==> config.mk <==
export PLATFORM = ihp-sg13g2
export DESIGN_NAME = ind_seq_ctrl
export DESIGN_NICKNAME = d
export VERILOG_FILES = /design/src/rtl/ind_pkg.sv /design/src/rtl/ind_prescaler.sv /design/src/rtl/ind_seq_ctrl.sv
export SDC_FILE = /design/constraint.sdc
export NUM_CORES = 1
export LEC_CHECK = 0
export BUFFER_PORTS_ARGS = -buffer_cell sg13g2_buf_2
export CAP_MARGIN = 20
export CORE_UTILIZATION = 45
export CTS_CLUSTER_DIAMETER = 150
export DETAILED_ROUTE_END_ITERATION = 10
export PLACE_DENSITY = 0.67
export SLEW_MARGIN = 20
export SYNTH_ARGS = -nofsm -noshare
export SYNTH_HDL_FRONTEND = slang
export SYNTH_HIERARCHICAL = 1
export SYNTH_SLANG_ARGS = --single-unit
==> constraint.sdc <==
create_clock -name clk -period 3.3 [get_ports clk]
set_input_delay 0.99 -clock clk [delete_from_list [all_inputs] [get_ports clk]]
set_output_delay 0.99 -clock clk [all_outputs]
set_load 0.02 [all_outputs]
==> src/rtl/ind_pkg.sv <==
// Shared types and constants for the indicator sequencer.
// Consumed by ind_seq_ctrl and ind_prescaler.
package ind_pkg;

  localparam int IND_W   = 3;
  localparam int PAT_LEN = 8;

  typedef enum logic [1:0] {
    ST_IDLE = 2'd0,
    ST_RUN  = 2'd1,
    ST_DONE = 2'd2
  } state_e;

  // Fixed indicator pattern, indexed by the step index.
  localparam logic [IND_W-1:0] PAT [PAT_LEN] = '{
    3'd0, 3'd4, 3'd1, 3'd3, 3'd6, 3'd2, 3'd7, 3'd5
  };

  function automatic logic [IND_W-1:0] first_idx(input logic down);
    return down ? {IND_W{1'b1}} : {IND_W{1'b0}};
  endfunction

  function automatic logic [IND_W-1:0] last_idx(input logic down);
    return down ? {IND_W{1'b0}} : {IND_W{1'b1}};
  endfunction

  // Natural 3-bit wrap in both directions.
  function automatic logic [IND_W-1:0] next_idx(input logic [IND_W-1:0] idx,
                                                input logic down);
    return down ? idx - 1'b1 : idx + 1'b1;
  endfunction

endpackage

==> src/rtl/ind_prescaler.sv <==
// Step-rate prescaler: counts 0..load_val while enabled and emits a one-cycle
// tick on the terminal count; clear forces the count back to zero.
module ind_prescaler #(
  parameter int DIV_W = 8
) (
  input  logic             clk,
  input  logic             rst,
  input  logic             clear,
  input  logic             en,
  input  logic [DIV_W-1:0] load_val,
  output logic             tick
);

  logic [DIV_W-1:0] cnt;

  assign tick = en && !clear && (cnt == load_val);

  // load_val only changes together with clear, so cnt never passes it.
  always_ff @(posedge clk) begin
    if (rst || clear) begin
      cnt <= '0;
    end else if (en) begin
      cnt <= tick ? '0 : cnt + 1'b1;
    end
  end

endmodule

==> src/rtl/ind_seq_ctrl.sv <==
// Rate-controlled sequencer for the 3-bit indicator pattern.
// Optional down-counting via the IND_SEQ_DIR_EN macro (adds the dir port).
module ind_seq_ctrl
  import ind_pkg::*;
#(
  parameter int DIV_W = 8
) (
  input  logic             clk,
  input  logic             rst,
  input  logic             start,
  input  logic             stop,
  input  logic             mode,
  input  logic [DIV_W-1:0] div,
`ifdef IND_SEQ_DIR_EN
  input  logic             dir,
`endif
  output logic             busy,
  output logic             done,
  output logic [IND_W-1:0] step_idx,
  output logic [IND_W-1:0] ind_out
);

  state_e           state;
  logic [DIV_W-1:0] div_l;
  logic             mode_l;
  logic             dir_l;
  logic             dir_in;
  logic             tick;
  logic             pre_clear;
  logic             run;

`ifdef IND_SEQ_DIR_EN
  assign dir_in = dir;
`else
  assign dir_in = 1'b0;
`endif

  assign run       = (state == ST_RUN);
  // Any command, or leaving RUN, parks the prescaler at zero.
  assign pre_clear = start || stop || !run;

  ind_prescaler #(.DIV_W(DIV_W)) u_pre (
    .clk      (clk),
    .rst      (rst),
    .clear    (pre_clear),
    .en       (run),
    .load_val (div_l),
    .tick     (tick)
  );

  // Priority: rst > stop > start > tick. stop outside RUN just lands in IDLE,
  // which is where IDLE/DONE go anyway.
  always_ff @(posedge clk) begin
    if (rst) begin
      state    <= ST_IDLE;
      step_idx <= '0;
      div_l    <= '0;
      mode_l   <= 1'b0;
      dir_l    <= 1'b0;
    end else if (stop) begin
      state <= ST_IDLE;
    end else if (start) begin
      state    <= ST_RUN;
      step_idx <= first_idx(dir_in);
      div_l    <= div;
      mode_l   <= mode;
      dir_l    <= dir_in;
    end else begin
      unique case (state)
        ST_RUN: begin
          if (tick) begin
            if (mode_l && (step_idx == last_idx(dir_l))) begin
              state <= ST_DONE;
            end else begin
              step_idx <= next_idx(step_idx, dir_l);
            end
          end
        end
        ST_DONE: state <= ST_IDLE;
        default: state <= ST_IDLE;
      endcase
    end
  end

  assign busy    = run;
  assign done    = (state == ST_DONE);
  assign ind_out = PAT[step_idx];

endmodule

Yosys cells after proc, flatten, opt, wreduce, memory -nomap -nowiden
Memory sizes are Yosys's and may differ from the RTL's.
Index checks and enable logic that the tools add are counted.
Widths: inputs -> output; s select.
{"block": "totals", "rom_bits": 24, "elab_cells": 47, "latchBits": 0, "ff_bits": 22, "in_bits": 13, "mem_bits_rw": 0, "mem_count": 1}
{"memory": "(no name shown)", "depth": 8, "width": 3, "read_ports": 1, "rd_ports_with_merged_regs": 0, "wr": 0, "line_no": "ind_seq_ctrl.sv:87", "text": "assign ind_out = PAT[step_idx];"}
{"block": "op_classes", "div_mod_pow": 0, "n_reduce_logical": 16, "shift": 0, "bitwise": 3, "multipliers": 0, "add_sub_neg": 2, "order_cmp": 1, "muxes": 11, "eq_ne": 7}
{"operator": "$mux 3", "count": 6}
{"operator": "$add 8x1->8 const B", "count": 1}
{"operator": "$eq 8x8->1", "count": 1}
{"operator": "$mux 8", "count": 1}
{"operator": "$ne 3x2->1 const B", "count": 2}
{"operator": "$reduce_and 2->1", "count": 3}
{"operator": "$ge 4x4->1 const B", "count": 1}
{"operator": "$mux 1", "count": 4}
{"operator": "$not 3->4", "count": 1}
{"operator": "$reduce_and 4->1", "count": 1}
{"operator": "$reduce_bool 2->1", "count": 2}
{"operator": "$reduce_or 4->1", "count": 1}
{"operator": "$add 3x1->3 const B", "count": 1}
{"operator": "$eq 3x3->1 const B", "count": 1}
{"operator": "$logic_and 1x1->1", "count": 3}
{"operator": "$logic_or 1x1->1", "count": 3}
{"operator": "$eq 2x1->1 const B", "count": 1}
{"operator": "$eq 2x2->1 const B", "count": 1}
{"operator": "$logic_not 1->1", "count": 2}
{"operator": "$ne 2x2->1 const B", "count": 1}
{"operator": "$not 1->1", "count": 2}
{"operator": "$reduce_or 2->1", "count": 1}

Logic depth before layout (Yosys ltp)
Gate-level depths: netlist (run 1).
{"block": "depth", "word_depth": 9, "depth_mapped": 10}

Cells and area by module
Netlist (run 1), hierarchy kept.
{"module": "ind_seq_ctrl", "cells_per_inst": 78, "area_per_inst_um2": 1259.2, "seq_area_each_um2": 685.8, "n_inst": 1}
{"module": "ind_prescaler", "cells_per_inst": 58, "area_per_inst_um2": 918.1, "seq_area_each_um2": 391.9, "n_inst": 1}

Least setup slack after synthesis (run 1)
Ideal clock, no wire load.
{"block": "synth_path", "kind": "input to register", "from": "in stop", "to": "reg step_idx[0]", "path_slack_ns": 1.274, "n_path_buf": 0, "t_required_ns": 3.182, "setup_ns": 0.118, "t_arrival_ns": 1.909, "cell_stages": 9, "cell_sequence": "nor2_1 -> nand2b_1 -> nor2_1 -> nand4_1 -> inv_1 -> nand2b_1 -> or4_1 -> nor2_1 -> a21o_1"}
{"block": "synth_between", "elab_chain_cells": 7, "word_cells_on_any_way": 8, "cone_classes": "bitwise (1); reduce/logical (7)"}
{"item": "start: declaration", "line_no": "ind_seq_ctrl.sv:11", "text": "input logic stop,"}
{"item": "$logic_or 1x1->1 (2 in series)", "line_no": "ind_seq_ctrl.sv:40", "text": "assign pre_clear = start || stop || !run;"}
{"item": "via pre_clear", "line_no": "ind_seq_ctrl.sv:29", "text": "logic pre_clear;"}
{"item": "$logic_not 1->1", "line_no": "ind_prescaler.sv:16", "text": "assign tick = en && !clear && (cnt == load_val);"}
{"item": "$logic_and 1x1->1 (2 in series)", "line_no": "ind_prescaler.sv:16"}
{"item": "via tick", "line_no": "ind_seq_ctrl.sv:28", "text": "logic tick;"}
{"item": "$reduce_bool 2->1 (no source line)"}
{"item": "$reduce_and 4->1 (no source line)"}
{"item": "end signal: assignment", "line_no": "ind_seq_ctrl.sv:64", "text": "step_idx <= first_idx(dir_in);"}
{"item": "end signal: assignment", "line_no": "ind_seq_ctrl.sv:75", "text": "step_idx <= next_idx(step_idx, dir_l);"}
{"item": "end: declaration", "line_no": "ind_seq_ctrl.sv:19", "text": "output logic [IND_W-1:0] step_idx,"}
The timed path passes the listed nets, and every way through them passes these cells.
A chain may end at the register's enable or synchronous reset.

Final worst setup path (run 1)
{"block": "layout_path", "from": "in stop", "to": "reg state[1]"}
{"block": "layout_between", "elab_chain_cells": 6, "word_cells_on_any_way": 7, "cone_classes": "reduce/logical (7)"}
{"item": "$logic_or 1x1->1 (2 in series)", "line_no": "ind_seq_ctrl.sv:40"}
{"item": "via pre_clear", "line_no": "ind_seq_ctrl.sv:29"}
{"item": "$logic_not 1->1", "line_no": "ind_prescaler.sv:16"}
{"item": "$logic_and 1x1->1 (2 in series)", "line_no": "ind_prescaler.sv:16"}
{"item": "via tick", "line_no": "ind_seq_ctrl.sv:28"}
{"item": "$reduce_and 2->1 (no source line)"}
{"item": "end signal: assignment", "line_no": "ind_seq_ctrl.sv:55", "text": "state <= ST_IDLE;"}
{"item": "end signal: assignment", "line_no": "ind_seq_ctrl.sv:61", "text": "state <= ST_IDLE;"}
{"item": "end signal: assignment", "line_no": "ind_seq_ctrl.sv:63", "text": "state <= ST_RUN;"}
{"item": "end: declaration", "line_no": "ind_seq_ctrl.sv:23", "text": "state_e state;"}
The timed path passes the listed nets, and every way through them passes these cells.

==> results.py, run 1 <==
metrics = {
    "cts": {
        "clock_sinks": 22,
        "path_clk_slew_ns": 0.06,
        "cts_setup_buffers": 0,
        "clk_latency_ns": 0.19,
        "cts_root_buf": "buf_2",
        "clockBufferDepth": 2,
        "cts_tree": "done",
        "numCtsBuffers": 5,
        "cts-htree-levels": 2,
        "ctsResizeCount": 0,
        "cts_hold_buf": 0,
    },
    "final_layout": {
        "syn_to_final_growth_pct": 17.2,
        "final_cells": 183,
        "drive_gt1_share_pct": 17.5,
        "nets": 196,
        "fill_cells": 280,
        "multi_input_area_um2": 1010,
        "diodes": 0,
        "regArea_um2": 1080,
    },
    "placed_design": {
        "port_buffers": 20,
        "routabilityCongestion": 0.490,
        "dp_cells": 176,
        "dpl.hpwl_um": 2780,
    },
    "sta": {
        "skew_ns": 0.00981,
        "rsz0062_at_grt": "no",
        "min_period_ns": 2.09,
        "hold_viol_final": 0,
        "slew_headroom_pct": 89.5,
        "tns_ns": 0,
        "max_freq_mhz": 479,
        "setup_violations": 0,
        "tightestPinTransition_ns": 0.262,
        "drv_slew": 0,
        "drv_fanout": 0,
        "post-route-period-util_pct": 63.3,
    },
    "routing": {
        "vias": 957,
        "wl_um": 3470,
        "drt_iter0_drc": 53,
        "postRouteAntennaNets": 0,
        "drc": 0,
        "drt-pass1-iter-count": 4,
        "viasPerCell": 5.23,
        "wl_per_cell_um": 19.0,
    },
    "floorplan": {
        "die_area_um2": 10900,
        "die_h_um": 105,
        "die-width_um": 105,
        "start_util_pct": 46.3,
        "ioPinCount": 21,
        "core_um2": 4700,
        "n_tap_cell": 0,
        "num_rows": 18,
    },
    "critical_path": {
        "critPathRequiredTime_ns": 3.35,
        "slowest_stage": "nand4_1",
        "worst_r2r_path_depth": 9,
        "r2r_slack_ns": 1.68,
        "r2r-start": "state[1]$_SDFFE_PP0P_",
        "cp_top_family": "simple AND/OR/NAND/NOR gates",
        "arrival_ns": 2.14,
        "timing.rr.end": "state[1]$_SDFFE_PP0P_",
        "path_buf_inv": 2,
        "max_stage_delay_ns": 0.26,
        "cp_max_fo": 6,
        "start_kind": "input port",
        "endpoint_kind": "flip-flop",
        "crit_chain": "buf_2 -> nor2_1 -> nand2b_1 -> nor2_1 -> nand4_1 -> inv_1 -> nand2b_1 -> or4_1 -> nor3_1",
        "path_class": "in -> reg",
    },
    "global_routing": {
        "grt_max_degree": 9,
        "globalRoute.totalOverflow": 0,
        "grt_pass1_wl_um": 5760,
        "antenna_found_initial": 0,
        "grt_pass1_vias": 1006,
        "grt.total_usage_pct": 4.83,
    },
    "power": {
        "worst_ir_drop_vdd_uv": 1900,
        "power.leakage_nw": 139,
        "power_density_nw_per_um2": 188,
    },
    "status": {
        "outcome": "finished clean",
    },
    "yosys": {
        "synth-seq-cells": 22,
        "yosysSeqAreaShare_pct": 49.5,
        "synth_area_per_cell_um2": 16.0,
        "synth.most_common_cell": "nand2_1",
        "synth_top_area_share_pct": 49.5,
        "synth_warnings": 4,
        "synth_ff_type": "dfrbpq_1",
        "syn_area_um2": 2180,
        "yosysTopAreaCell": "dfrbpq_1",
        "synth_commonest_cells": "nand2_1, dfrbpq_1, a21oi_1",
        "ys_top_cells_by_area": "dfrbpq_1, nand2_1, xor2_1",
        "synth_cells": 136,
        "synth_cell_type_count": 29,
    },
    "flow_run": {
        "max_cap_violations": 0,
    },
    "worst_hold_path": {
        "holdCritStartpoint": "div_l[5]$_SDFFE_PP0P_",
        "min_to": "div_l[5]$_SDFFE_PP0P_",
        "hold_depth": 2,
        "hold_path_class": "reg -> reg",
    },
}
## power breakdown
group          internal [mW]  switching, mW
sequential             0.364        0.00211
combinational         0.0108         0.0145
clock                 0.0322         0.0553
## worst register-to-register path, stage delays in order (launching register included)
cell	delay [ns]
dfrbpq_1	0.19
nand2b_2	0.14
inv_1	0.15
inv_1	0.13
nor2_1	0.09
nand4_1	0.26
inv_1	0.14
nand2b_1	0.08
or4_1	0.20
nor3_1	0.11
## sequential cells by signal (all words and copies together), names as in the netlist
name	cells
mode_l	1
step_idx	3
u_pre/cnt	8
state	2
div_l	8
## area by class of cell
type,instances,share of cell area [%]
repair buffers,23,7.96
clock inverters,2,0.426
inverters,8,1.71
clock buffers,5,1.78
flip-flops and latches,22,42.2
tie cells,22,6.25
multi-input cells,101,39.7
## metal layers
metal | vias to the layer above | global-route usage (%) | wire length [µm] | share of wire [%]
Metal3 | 5 | 7.98 | 1530 | 44
Metal5 | - | 0 | 0 | 0
Metal2 | 419 | 11.8 | 1940 | 56
Metal1 | 533 | - | - | -
Metal4 | 0 | 0 | 7 | 0.20
## worst max path at each step
stage	endpoint	from	slack, ns	cells after the start
2_1_floorplan	step_idx[0]$_SDFFE_PP0P_	stop	1.27	9
3_3_place_gp	step_idx[2]$_SDFFE_PP0P_	stop	1.07	10
3_5_place_dp	step_idx[2]$_SDFFE_PP0P_	stop	1.01	10
4_1_cts	state[1]$_SDFFE_PP0P_	stop	1.23	9
5_1_grt	state[1]$_SDFFE_PP0P_	stop	1.08	9
6_report	state[1]$_SDFFE_PP0P_	stop	1.21	9
## cell families (layout without fill, tap and decap cells)
logic type | Yosys count | in the layout | share of synthesized area (%)
other cells | 2 | 22 | 0.667
buf+inv | 11 | 38 | 3.33
compound gates | 20 | 20 | 9.17
xor+xnor | 14 | 14 | 9.33
flops | 22 | 22 | 49.5
simple gates | 67 | 67 | 28.0
## per-stage QoR
stage | hold slack (ns) | utilization (%) | setup WS (ns) | cell area [µm²] | total power [mW]
CTS | 0.321 | 54.3 | 1.23 | 2550 | 0.481
detailed placement | 0.296 | 53.1 | 1.01 | 2500 | 0.398
global route | 0.331 | 54.3 | 1.08 | 2550 | 0.495
finish | 0.318 | 54.3 | 1.21 | 2550 | 0.479
global placement | 0.297 | 53.1 | 1.07 | 2500 | 0.397
floorplan | 0.271 | - | 1.27 | 2320 | 0.388
## cell usage in the layout (no fill, tap or decap), types with 2 or more instances in the layout
cell,netlist,routed
nand2_1,28,28
buf_2,0,25
dfrbpq_1,22,22
tiehi,2,22
a21oi_1,14,14
nor2_1,12,12
inv_1,8,10
xor2_1,9,9
xnor2_1,5,5
nand2b_1,4,4
buf_1,2,3
nand4_1,3,3
nand2b_2,2,2
or2_1,2,2
nor2b_1,2,2
and4_1,2,2
nor3_1,2,2
nor4_2,2,2
a21o_1,2,2
nand3_1,2,2
o21ai_1,2,2
Power figures use the tool's default switching activity.
==> inputs of run 2 (changes only) <==
Clock period 3.3 ns to 2.1 ns, I/O delays scaled along.
==> run 2 against run 1 <==
- utilization grew 0.15 points
- first-iteration DRC count up 75%
- combinational power rose by 58%
- via count is 1.3% higher
- count of clock-buffer cells in the layout stayed put
- sequential cell count unchanged
- critical endpoint is now ind_out[1]
- largest cell class unchanged
==> results.py, run 2 (synthesis gave the netlist of run 1 again) <==
metrics = {
    "routing": {
        "drc": 0,
        "drt-pass1-iter-count": 4,
        "drt_iter0_drc": 93,
        "wl_um": 3600,
        "vias": 969,
        "viasPerCell": 5.27,
        "wl_per_cell_um": 19.6,
        "postRouteAntennaNets": 0,
    },
    "floorplan": {
        "core_um2": 4700,
        "ioPinCount": 21,
        "die_h_um": 105,
        "die-width_um": 105,
        "n_tap_cell": 0,
        "die_area_um2": 10900,
        "num_rows": 18,
        "start_util_pct": 46.3,
    },
    "power": {
        "worst_ir_drop_vdd_uv": 3000,
        "power_density_nw_per_um2": 294,
        "power.leakage_nw": 142,
    },
    "critical_path": {
        "path_common_cell": "nand2_1",
        "timing.rr.end": "state[1]$_SDFFE_PP0P_",
        "max_stage_delay_ns": 0.26,
        "slowest_stage": "dfrbpq_1",
        "critPathRequiredTime_ns": 1.47,
        "path_class": "reg -> out",
        "cp_max_fo": 7,
        "crit_chain": "nand2_1 -> or2_1 -> nand2_1 -> buf_2",
        "endpoint_kind": "primary output",
        "cp_top_family": "simple AND/OR/NAND/NOR gates",
        "r2r-start": "state[1]$_SDFFE_PP0P_",
        "arrival_ns": 0.92,
        "start_kind": "flip-flop",
        "worst_r2r_path_depth": 9,
        "r2r_slack_ns": 0.64,
        "path_buf_inv": 1,
    },
    "global_routing": {
        "grt_util_metal4_pct": 0,
        "use_metal2_pct": 13.4,
        "grt_util_metal3_pct": 7.65,
        "grt.total_usage_pct": 5.07,
        "grt_pass1_vias": 994,
        "antenna_found_initial": 0,
        "grt_pass1_wl_um": 5900,
        "grt_max_degree": 9,
        "grt-busiest-layer": "Metal2",
        "globalRoute.totalOverflow": 0,
    },
    "worst_hold_path": {
        "hold_depth": 2,
        "hold_path_class": "reg -> reg",
        "holdCritStartpoint": "div_l[5]$_SDFFE_PP0P_",
        "min_to": "div_l[5]$_SDFFE_PP0P_",
    },
    "sta": {
        "tns_ns": 0,
        "skew_ns": 0.00341,
        "slew_headroom_pct": 92.4,
        "fin_ws_ns": 0.553,
        "post-route-period-util_pct": 73.7,
        "drv_slew": 0,
        "max_freq_mhz": 646,
        "drv_fanout": 0,
        "tightestPinTransition_ns": 0.190,
        "rsz0062_at_grt": "no",
        "min_period_ns": 1.55,
        "setup_violations": 0,
        "hold_viol_final": 0,
    },
    "cts": {
        "path_clk_slew_ns": 0.06,
        "clk_latency_ns": 0.20,
        "cts_setup_buffers": 0,
        "clockBufferDepth": 2,
        "cts-htree-levels": 2,
        "cts_tree": "done",
        "cts_hold_buf": 0,
        "ctsResizeCount": 0,
        "cts_root_buf": "buf_2",
        "numCtsBuffers": 5,
        "clock_sinks": 22,
    },
    "final_layout": {
        "final_common_cell": "nand2_1",
        "nets": 197,
        "final_cell_area_um2": 2560,
        "fill_cells": 272,
        "reg_top3": "div_l x8, u_pre/cnt x8, step_idx x3",
        "final_cells": 184,
        "layout.cells.most_common_list": "nand2_1, buf_2, dfrbpq_1, tiehi, a21oi_1",
        "diodes": 0,
        "syn_to_final_growth_pct": 17.6,
        "drive_gt1_share_pct": 17.4,
        "finalCoreUtilization_pct": 54.4,
    },
    "placed_design": {
        "port_buffers": 20,
        "place_area_um2": 2500,
        "routabilityCongestion": 0.491,
        "dpl.hpwl_um": 2900,
        "post-place-ws_ns": 0.380,
        "dp_cells": 177,
    },
    "flow_run": {
        "max_cap_violations": 0,
    },
    "status": {
        "outcome": "finished clean",
    },
}
## run 2: cell count changes in the layout (fill, tap and decap cells not counted)
cell,before,now
buf_1,3,4
## run 2: layer usage
metal	vias up	wire length, µm	share of wire, %
Metal2	401	2010	56
Metal1	538	-	-
Metal4	0	126	3.5
Metal3	30	1460	41
Metal5	-	0	0
## run 2: how the worst max path moves through the flow
stage	start	to	cells after the start
6_report	step_idx[0]$_SDFFE_PP0P_	ind_out[1]	4
2_1_floorplan	stop	step_idx[0]$_SDFFE_PP0P_	9
4_1_cts	step_idx[0]$_SDFFE_PP0P_	ind_out[1]	4
3_5_place_dp	stop	step_idx[2]$_SDFFE_PP0P_	10
3_3_place_gp	stop	step_idx[0]$_SDFFE_PP0P_	10
5_1_grt	step_idx[0]$_SDFFE_PP0P_	ind_out[1]	4
## run 2: cell type report
class	instances	area (µm²)	area share [%]
clock inverter	2	10.9	0.425
sequential	22	1080	42.1
timing repair buffer	24	210	8.22
clock buffer	5	45.4	1.77
multi-input combinational	101	1010	39.5
inverter	8	43.5	1.70
tie	22	160	6.24
## run 2: worst reg2reg max path, stage by stage (launching register included)
cell      delay, ns
dfrbpq_1       0.19
nand2b_2       0.15
inv_1          0.15
inv_1          0.12
nor2_1         0.09
nand4_1        0.13
inv_1          0.10
nand2b_1       0.07
or4_1          0.20
nor3_1         0.12
## run 2: through the flow
step / hold slack [ns] / power (mW)
finish: 0.317 / 0.753
global route: 0.342 / 0.783
CTS: 0.322 / 0.759
detailed placement: 0.302 / 0.626
global placement: 0.296 / 0.624
floorplan: 0.271 / 0.610
## run 2: where the power goes
part	switching, mW	internal (mW)	total [mW]
combinational	0.0229	0.0170	0.0399
clock	0.0871	0.0504	0.138
sequential	0.00330	0.572	0.575
